File: config.mk
export PLATFORM = asap7
export DESIGN_NAME = pixel_mem_arbiter
export DESIGN_NICKNAME = d
export VERILOG_FILES = /design/src/rtl/tnn_mem_pkg.sv /design/src/rtl/pixel_mem_arbiter_rr_pick.sv /design/src/rtl/pixel_mem_arbiter.sv
export SDC_FILE = /design/constraint.sdc
export NUM_CORES = 1
export LEC_CHECK = 0
export BUFFER_PORTS_ARGS = -buffer_cell BUFx3_ASAP7_75t_R
export CAP_MARGIN = 30
export CORE_MARGIN = 2.5
export CORE_UTILIZATION = 49
export CORNER = BC
export DETAILED_ROUTE_END_ITERATION = 16
export GPL_TIMING_DRIVEN = 1
export PLACE_DENSITY = 0.88
export SLEW_MARGIN = 10
export SYNTH_ARGS = -nofsm -noshare
export SYNTH_HDL_FRONTEND = slang
export SYNTH_SLANG_ARGS = --single-unit
File: constraint.sdc
# times in ps, capacitances in fF
create_clock -name clk -period 355 [get_ports clk]
set_input_delay 35.5 -clock clk [delete_from_list [all_inputs] [get_ports clk]]
set_output_delay 35.5 -clock clk [all_outputs]
set_load 0.5 [all_outputs]
File: src/rtl/tnn_mem_pkg.sv
// ---------------------------------------------------------------------------
// tnn_mem_pkg
// Shared types and constants for the image-memory read path of the TNN
// column: requester ID type, the {valid, id} tag carried alongside each
// outstanding read, and the default memory geometry.
//
// The ID type is sized from DEFAULT_NUM_REQ. Any arbiter instance must use
// a NUM_REQ whose $clog2 fits req_id_t; raise DEFAULT_NUM_REQ for wider
// configurations.
// ---------------------------------------------------------------------------
`ifndef MEM_ADDR_BITS
`define MEM_ADDR_BITS 16
`endif
`ifndef MEM_WORD_BITS
`define MEM_WORD_BITS 32
`endif

package tnn_mem_pkg;

    localparam int DEFAULT_NUM_REQ     = 4;
    localparam int DEFAULT_MEM_LATENCY = 2;
    localparam int REQ_ID_BITS         = $clog2(DEFAULT_NUM_REQ);

    typedef logic [REQ_ID_BITS-1:0] req_id_t;

    typedef struct packed {
        logic    valid;
        req_id_t id;
    } rd_tag_t;

endpackage

File: src/rtl/pixel_mem_arbiter_rr_pick.sv
// ---------------------------------------------------------------------------
// rr_pick
// Combinational round-robin priority picker. Starting at ptr_i and searching
// upward with wrap-around, selects the first set bit of eligible_i.
//
// Ports:
//   eligible_i   [NUM_REQ]  candidate vector
//   ptr_i        req_id_t   index with highest priority this cycle
//   any_o        1          at least one candidate is eligible
//   grant_oh_o   [NUM_REQ]  one-hot grant (all zero when any_o = 0)
//   grant_idx_o  req_id_t   index of the granted candidate
// ---------------------------------------------------------------------------
module rr_pick
    import tnn_mem_pkg::*;
#(
    parameter int NUM_REQ = DEFAULT_NUM_REQ
) (
    input  logic [NUM_REQ-1:0] eligible_i,
    input  req_id_t            ptr_i,
    output logic               any_o,
    output logic [NUM_REQ-1:0] grant_oh_o,
    output req_id_t            grant_idx_o
);

    // Wrap is done by subtraction rather than by bit truncation so that a
    // non-power-of-two NUM_REQ never visits an index past NUM_REQ-1.
    always_comb begin
        int      cand;
        req_id_t candIdx;
        any_o       = 1'b0;
        grant_oh_o  = '0;
        grant_idx_o = '0;
        cand        = 0;
        candIdx     = '0;
        for (int off = 0; off < NUM_REQ; off++) begin
            cand = int'(ptr_i) + off;
            if (cand >= NUM_REQ) begin
                cand = cand - NUM_REQ;
            end
            candIdx = cand[REQ_ID_BITS-1:0];
            if (!any_o && eligible_i[candIdx]) begin
                any_o               = 1'b1;
                grant_oh_o[candIdx] = 1'b1;
                grant_idx_o         = candIdx;
            end
        end
    end

endmodule

File: src/rtl/pixel_mem_arbiter.sv
// ---------------------------------------------------------------------------
// pixel_mem_arbiter
// Shares one fixed-latency image-memory read port between NUM_REQ
// receptive-field fetch units. Requests are granted round-robin, one read
// per cycle, with at most one outstanding read per unit. A MEM_LATENCY-deep
// tag pipeline follows each read so the returning word is flagged to the
// unit that asked for it.
//
// Ports:
//   clk, rst     clock; asynchronous active-high reset
//   req          [NUM_REQ]            per-unit read request
//   req_addr     [NUM_REQ][ADDR_BITS] per-unit address, sampled at grant
//   mem_ready    1                    memory can accept a read
//   mem_rdata    [WORD_BITS]          memory data, MEM_LATENCY after issue
//   mem_rd       1                    registered read strobe
//   mem_addr     [ADDR_BITS]          registered read address
//   rd_data      [WORD_BITS]          mem_rdata broadcast to all units
//   data_valid   [NUM_REQ]            one-hot owner of rd_data
//   busy         1                    some read is in flight
// ---------------------------------------------------------------------------
`ifndef MEM_ADDR_BITS
`define MEM_ADDR_BITS 16
`endif
`ifndef MEM_WORD_BITS
`define MEM_WORD_BITS 32
`endif

module pixel_mem_arbiter
    import tnn_mem_pkg::*;
#(
    parameter int NUM_REQ     = DEFAULT_NUM_REQ,
    parameter int ADDR_BITS   = `MEM_ADDR_BITS,
    parameter int WORD_BITS   = `MEM_WORD_BITS,
    parameter int MEM_LATENCY = DEFAULT_MEM_LATENCY
) (
    input  logic                              clk,
    input  logic                              rst,
    input  logic [NUM_REQ-1:0]                req,
    input  logic [NUM_REQ-1:0][ADDR_BITS-1:0] req_addr,
    input  logic                              mem_ready,
    input  logic [WORD_BITS-1:0]              mem_rdata,
    output logic                              mem_rd,
    output logic [ADDR_BITS-1:0]              mem_addr,
    output logic [WORD_BITS-1:0]              rd_data,
    output logic [NUM_REQ-1:0]                data_valid,
    output logic                              busy
);

    logic [NUM_REQ-1:0]   pending_q, pending_d;
    req_id_t              ptr_q, ptr_d;
    logic                 memRd_q;
    logic [ADDR_BITS-1:0] memAddr_q;
    req_id_t              grantId_q;
    rd_tag_t              tagPipe_q [MEM_LATENCY];

    logic [NUM_REQ-1:0]   eligible;
    logic                 pickAny;
    logic [NUM_REQ-1:0]   pickOh;
    req_id_t              pickIdx;
    logic                 issue;
    rd_tag_t              tail;
    logic [NUM_REQ-1:0]   retMask;

    assign eligible = req & ~pending_q;

    rr_pick #(
        .NUM_REQ (NUM_REQ)
    ) u_pick (
        .eligible_i  (eligible),
        .ptr_i       (ptr_q),
        .any_o       (pickAny),
        .grant_oh_o  (pickOh),
        .grant_idx_o (pickIdx)
    );

    assign issue = mem_ready & pickAny;
    assign tail  = tagPipe_q[MEM_LATENCY-1];

    always_comb begin
        retMask = '0;
        if (tail.valid) begin
            retMask[tail.id] = 1'b1;
        end
    end

    // Pending is set on the same edge that registers the issue, so the
    // granted unit is already ineligible during its issue cycle. A return
    // and a grant never target the same unit, since a returning unit is
    // still pending.
    always_comb begin
        pending_d = (pending_q & ~retMask) | (issue ? pickOh : '0);
        ptr_d     = ptr_q;
        if (issue) begin
            ptr_d = (pickIdx == req_id_t'(NUM_REQ - 1)) ? '0 : pickIdx + 1'b1;
        end
    end

    // The tag pipeline is loaded from the registered issue outputs and
    // shifts unconditionally, so its tail lines up with mem_rdata exactly
    // MEM_LATENCY cycles after mem_rd. Reset empties it, which discards any
    // in-flight return.
    always_ff @(posedge clk or posedge rst) begin
        if (rst) begin
            pending_q <= '0;
            ptr_q     <= '0;
            memRd_q   <= 1'b0;
            memAddr_q <= '0;
            grantId_q <= '0;
            for (int s = 0; s < MEM_LATENCY; s++) begin
                tagPipe_q[s] <= '0;
            end
        end else begin
            pending_q <= pending_d;
            ptr_q     <= ptr_d;
            memRd_q   <= issue;
            if (issue) begin
                memAddr_q <= req_addr[pickIdx];
                grantId_q <= pickIdx;
            end
            tagPipe_q[0] <= '{valid: memRd_q, id: grantId_q};
            for (int s = 1; s < MEM_LATENCY; s++) begin
                tagPipe_q[s] <= tagPipe_q[s-1];
            end
        end
    end

    assign mem_rd     = memRd_q;
    assign mem_addr   = memAddr_q;
    assign rd_data    = mem_rdata;
    assign data_valid = retMask;
    assign busy       = |pending_q;

endmodule
==> flow_summary.json, run 1 <==
{
  "status": "complete, no violations",
  "drv_cap": 0,
  "crit_buf_inv": 1,
  "max-slew-margin-rel_pct": 69.65,
  "wl_m2_um": 325,
  "syn_to_final_growth_pct": 26.70,
  "rr_worst_depth": 6,
  "io_buffer_count": 92,
  "placedCellCount": 398,
  "core_area_um2": 63.42,
  "startpoint_type": "flip-flop",
  "leakagePower_uw": 0.02200,
  "r2r-end": "mem_addr[15]$_DFFE_PP0P_",
  "synth_top_cell_by_area": "DFFASRHQNx1",
  "synth.cell_area_um2": 32.88,
  "cts_sinks": 31,
  "cp.arrival_ps": 329,
  "fmax_mhz": 3297,
  "crit_chain": "INVx1, OA21x2, AO32x2, NAND2x2, OA211x2, AO221x2",
  "cts-root-buf": "BUFx2",
  "cts_buffer_depth": 2,
  "synth_compound_area_share_pct": 29.45,
  "swShare_pct": 39.75,
  "fin_total_pwr_uw": 732.0,
  "grt_usage_pct": 6.325,
  "holdWs_ps": 8.504,
  "dieHeight_um": 13.19,
  "worst_pin_slew_ps": 97.12,
  "mostFrequentLayoutCells": "94 x BUFx3, 39 x AO21x1, 31 x DFFASRHQNx1, 31 x TIEHIx1, 30 x INVx1",
  "crit_path_start": "ptr_q[0]$_DFFE_PP0P_",
  "hold_start": "mem_ready",
  "fillCellCount": 340,
  "drv_slew": 0,
  "critPathRequiredTime_ps": 381,
  "synth_comb_area_leader": "compound AO/OA/AOI/OAI gates",
  "rrSetupSlack_ps": 52,
  "max-vdd-ir-drop_mv": 3.628,
  "synthCells": 262,
  "synth_warnings": 1,
  "via_per_inst": 6.975,
  "num_antenna_cells": 0,
  "grt_max_degree": 34,
  "worstSetupEndpointType": "flip-flop",
  "vias": 2839,
  "nNetsFinal": 451,
  "cts_tree": "done",
  "crit_family": "compound AO/OA/AOI/OAI gates",
  "m4_length_um": 153,
  "drcViolationCount": 0,
  "crit_type": "flip-flop to flip-flop",
  "clk_pin_slew_ps": 26,
  "final_hold_viol_count": 0,
  "slowest_delay_ps": 73,
  "grt-ovfl-total": 0,
  "fin_util_pct": 65.68,
  "power.share.sequential_pct": 32.6,
  "p_clk_share_pct": 12.7,
  "ant_nets": 0,
  "r2r_start": "ptr_q[0]$_DFFE_PP0P_",
  "finClkSkew_ps": 3.877,
  "seq_area_frac_synth_pct": 35.74,
  "hpwl_um": 745.5,
  "period_needed_ps": 303.3,
  "cts_made_buffers": 5,
  "grt_pass1_vias": 2646,
  "mostFrequentLayoutCell": "BUFx3",
  "drt_first_pass_iters": 4,
  "start_util_pct": 51.84,
  "fin_cells": 407,
  "rsz0062_at_grt": "false",
  "crit_end": "mem_addr[15]$_DFFE_PP0P_",
  "dieArea_um2": 174.0,
  "wl_m3_um": 373,
  "tns_ps": 0,
  "synth.area.top_cells": "DFFASRHQNx1 36%, AO21x1 10%, BUFx2 9.1%",
  "period_share_pct": 85.44,
  "finalWirelength_um": 936,
  "synth_fa_ha_area_share_pct": 0,
  "cts_hold_buf": 0,
  "drive_gt1_share_pct": 40.11,
  "wire_per_inst_um": 2.300,
  "hp-class": "input pin to flip-flop",
  "synth_top_area_share_pct": 35.74,
  "p_sw_uw": 291.0,
  "gp_congestion": 0.5400,
  "crit_cells": 6,
  "grt_pass1_wl_mm": 1.430,
  "postCtsSetupBuffers": 0,
  "powerDensity_nw_per_um2": 17570,
  "ios": 157,
  "internal_power_uw": 441.0,
  "ctsResizeCount": 0,
  "synth_xor_area_share_pct": 0,
  "synth_seq_cells": 31,
  "crit_slowest_cell": "DFFASRHQNx1",
  "syn_avg_cell_area_um2": 0.1255,
  "first_iter_violations": 125,
  "cts_max_level": 2,
  "synthSimpleGateAreaFrac_pct": 19.73,
  "crit_fanout": 33,
  "die_w_um": 13.19,
  "combPwrFrac_pct": 54.6,
  "insertion_delay_ps": 39,
  "placementRows": 29,
  "synth.distinct_cells": 29,
  "setup_viol": 0
}
[power groups by stage]
| stage | Combinational (uW) | Clock [uW] | Sequential, uW |
|---|---|---|---|
| 2_1_floorplan | 331 | 0 | 227 |
| 3_3_place_gp | 394 | 0 | 243 |
| 3_5_place_dp | 399 | 0 | 243 |
| 4_1_cts | 400 | 94.6 | 239 |
| 5_1_grt | 420 | 98.9 | 242 |
| 6_report | 400 | 93.2 | 239 |
[synth_stat cells, drive strengths merged]
master / n
BUF: 46
AO21: 39
INV: 32
DFFASRHQN: 31
AND3: 26
NAND2: 15
AO221: 13
OR3: 11
OA211: 8
AND2: 7
AND4: 6
OA221: 5
AO32: 4
OA21: 4
OAI21: 3
OAI22: 3
OR2: 3
AOI22: 2
AO22: 1
AOI21: 1
NAND3: 1
TIEHI: 1
[sequential cells by signal (all words and copies together) (netlist names)]
name / count
tagPipe_q: 6
grantId_q: 2
mem_addr: 16
mem_rd: 1
ptr_q: 2
pending_q: 4
[layer usage]
metal	global-route usage, %	part of all wire [%]	up-vias
M3	10.46	40	269
M4	3.652	16	89
M7	0	0	-
M5	3.788	8.7	12
M6	0.2076	0.21	0
M1	-	-	1038
M2	13.36	35	1431
[cell families after synthesis]
logic type             Yosys count
other                            1
DFF                             31
AOI/OAI and AO/OA               83
buffers and inverters           78
and+or+nand+nor                 69
[final cells by class]
class                      instances  area, um^2  share of cell area [%]
timing repair buffer              95       8.486                   20.37
tap                               58       1.691                   4.060
tie                               31       1.356                   3.255
clock inverter                     2      0.1750                  0.4200
inverter                          32       1.429                   3.430
multi-input combinational        152       16.17                   38.82
clock buffer                       6      0.5978                   1.435
sequential                        31       11.75                   28.21
[how the worst min path moves through the flow]
stage	endpoint	slack, ps	cells after the start
2_1_floorplan	tagPipe_q[0]$_DFF_PP0_	31	1
5_1_grt	pending_q[0]$_DFF_PP0_	7	2
6_report	pending_q[0]$_DFF_PP0_	9	2
4_1_cts	pending_q[0]$_DFF_PP0_	8	2
3_5_place_dp	tagPipe_q[1]$_DFF_PP0_	32	1
3_3_place_gp	tagPipe_q[2]$_DFF_PP0_	31	1
[stage by stage]
step	setup WS [ps]	cell area, um^2
floorplan	127.0	34.19
global placement	69.22	40.62
detailed placement	65.22	40.62
CTS	60.12	41.39
global route	44.75	41.66
finish	51.69	41.66
(Power assumes the default switching activity.)
==> inputs of run 2 (changes only) <==
- PLACE_DENSITY: 0.88 -> default
- PLACE_DENSITY_LB_ADDON: default -> 0.08
==> flow_summary.json, run 2 (same netlist as run 1, synthesis figures left out) <==
{
  "final_hold_viol_count": 0,
  "core_area_um2": 63.42,
  "startpoint_type": "flip-flop",
  "hold_start": "mem_ready",
  "hpwl_um": 776.4,
  "rrSetupSlack_ps": 54,
  "ant_nets": 0,
  "finClkSkew_ps": 3.874,
  "r2r-end": "mem_addr[15]$_DFFE_PP0P_",
  "cts_made_buffers": 5,
  "cp.arrival_ps": 326,
  "fin_util_pct": 65.79,
  "mostFrequentLayoutCell": "BUFx3",
  "powerDensity_nw_per_um2": 17720,
  "setup_viol": 0,
  "grt_pass1_wl_mm": 1.454,
  "ctsResizeCount": 0,
  "cts_buffer_depth": 2,
  "num_antenna_cells": 0,
  "m4_length_um": 162,
  "holdWs_ps": 10.36,
  "dieHeight_um": 13.19,
  "fmax_mhz": 3324,
  "rsz0062_at_grt": "false",
  "drv_slew": 0,
  "status": "complete, no violations",
  "hp-class": "input pin to flip-flop",
  "grt_usage_pct": 6.586,
  "leakagePower_uw": 0.02207,
  "largest_reg_flops": 16,
  "rr_worst_depth": 6,
  "postCtsSetupBuffers": 0,
  "period_needed_ps": 300.9,
  "hold_end": "pending_q[0]$_DFF_PP0_",
  "via_per_inst": 6.963,
  "cts_hold_buf": 0,
  "top_layer_used": "M5",
  "die_w_um": 13.19,
  "holdPathStages": 2,
  "drive_gt1_share_pct": 40.11,
  "tns_ps": 0,
  "grt-ovfl-total": 0,
  "drt_first_pass_iters": 4,
  "cts_sinks": 31,
  "cts_max_level": 2,
  "placedCellCount": 398,
  "crit_type": "flip-flop to flip-flop",
  "io_buffer_count": 92,
  "first_iter_violations": 71,
  "mostFrequentLayoutCells": "94 x BUFx3, 39 x AO21x1, 31 x DFFASRHQNx1, 31 x TIEHIx1, 30 x INVx1",
  "clk_pin_slew_ps": 25,
  "wire_per_inst_um": 2.393,
  "drv_cap": 0,
  "cts_tree": "done",
  "max-slew-margin-rel_pct": 71.10,
  "cts-root-buf": "BUFx2",
  "wl_m3_um": 389,
  "nNetsFinal": 451,
  "drcViolationCount": 0,
  "insertion_delay_ps": 38,
  "r2r_start": "ptr_q[0]$_DFFE_PP0P_",
  "fin_cells": 407,
  "grt_pass1_vias": 2619,
  "ios": 157,
  "placementRows": 29,
  "gp_congestion": 0.5716,
  "max-vdd-ir-drop_mv": 4.138,
  "syn_to_final_growth_pct": 26.92,
  "vias": 2834,
  "dieArea_um2": 174.0,
  "fillCellCount": 359,
  "start_util_pct": 51.84,
  "worstSetupEndpointType": "flip-flop",
  "fin_total_pwr_uw": 739.4,
  "period_share_pct": 84.75,
  "crit_fanout": 33,
  "wl_m2_um": 324,
  "worst_pin_slew_ps": 92.48,
  "finalWirelength_um": 974,
  "grt_max_degree": 34,
  "critPathRequiredTime_ps": 380
}
==> run 2: cell count changes in the layout (fill, tap and decap cells not counted), sizes merged <==
cell and delta:
BUF +1, INV -1
==> run 2: cell type report <==
| class | count | area [um^2] | area share [%] |
|---|---|---|---|
| multi-input cells | 152 | 16.17 | 38.75 |
| flip-flops and latches | 31 | 11.75 | 28.16 |
| repair buffers | 95 | 8.486 | 20.34 |
| well taps | 58 | 1.691 | 4.053 |
| inverters | 32 | 1.429 | 3.424 |
| tie cells | 31 | 1.356 | 3.249 |
| clock buffers | 7 | 0.7727 | 1.852 |
| clock inverters | 1 | 0.07290 | 0.1747 |
==> run 2: layer usage <==
metal / global-route usage, % / vias to the layer above
M5: 4.404 / 0
M1: - / 1038
M4: 4.907 / 115
M7: 0 / -
M6: 0 / 0
M3: 10.77 / 242
M2: 12.81 / 1439
==> run 2: report_power, final <==
| group | leakage (uW) | total [uW] | internal, uW | switching (uW) |
|---|---|---|---|---|
| sequential | 0.00356 | 239 | 196 | 42.8 |
| combinational | 0.0179 | 400 | 204 | 196 |
| clock | 0.000647 | 101 | 52.0 | 48.6 |
| total | 0.0221 | 739 | 451 | 288 |
==> run 2: per-stage QoR <==
step / instance area [um^2] / setup WS (ps)
2_1_floorplan: 34.19 / 127.0
3_3_place_gp: 40.62 / 68.97
3_5_place_dp: 40.62 / 63.52
4_1_cts: 41.47 / 59.74
5_1_grt: 41.73 / 45.85
6_report: 41.73 / 54.12
==> run 2: worst max path at each step <==
stage	from	end	slack [ps]	depth (start not counted)
after floorplan	pending_q[1]$_DFF_PP0_	mem_addr[10]$_DFFE_PP0P_	127	7
after global placement	ptr_q[0]$_DFFE_PP0P_	mem_addr[15]$_DFFE_PP0P_	69	6
after detailed placement	ptr_q[0]$_DFFE_PP0P_	mem_addr[15]$_DFFE_PP0P_	64	6
after CTS	ptr_q[0]$_DFFE_PP0P_	mem_addr[15]$_DFFE_PP0P_	60	6
after global routing	ptr_q[0]$_DFFE_PP0P_	mem_addr[15]$_DFFE_PP0P_	46	6
final	ptr_q[0]$_DFFE_PP0P_	mem_addr[15]$_DFFE_PP0P_	54	6
==> run 2: worst max-delay path: stages (launching register included) <==
cell         delay [ps]
DFFASRHQNx1          72
INVx1                22
OA21x2               24
AO32x2               58
NAND2x2              56
OA211x2              31
AO221x2              16
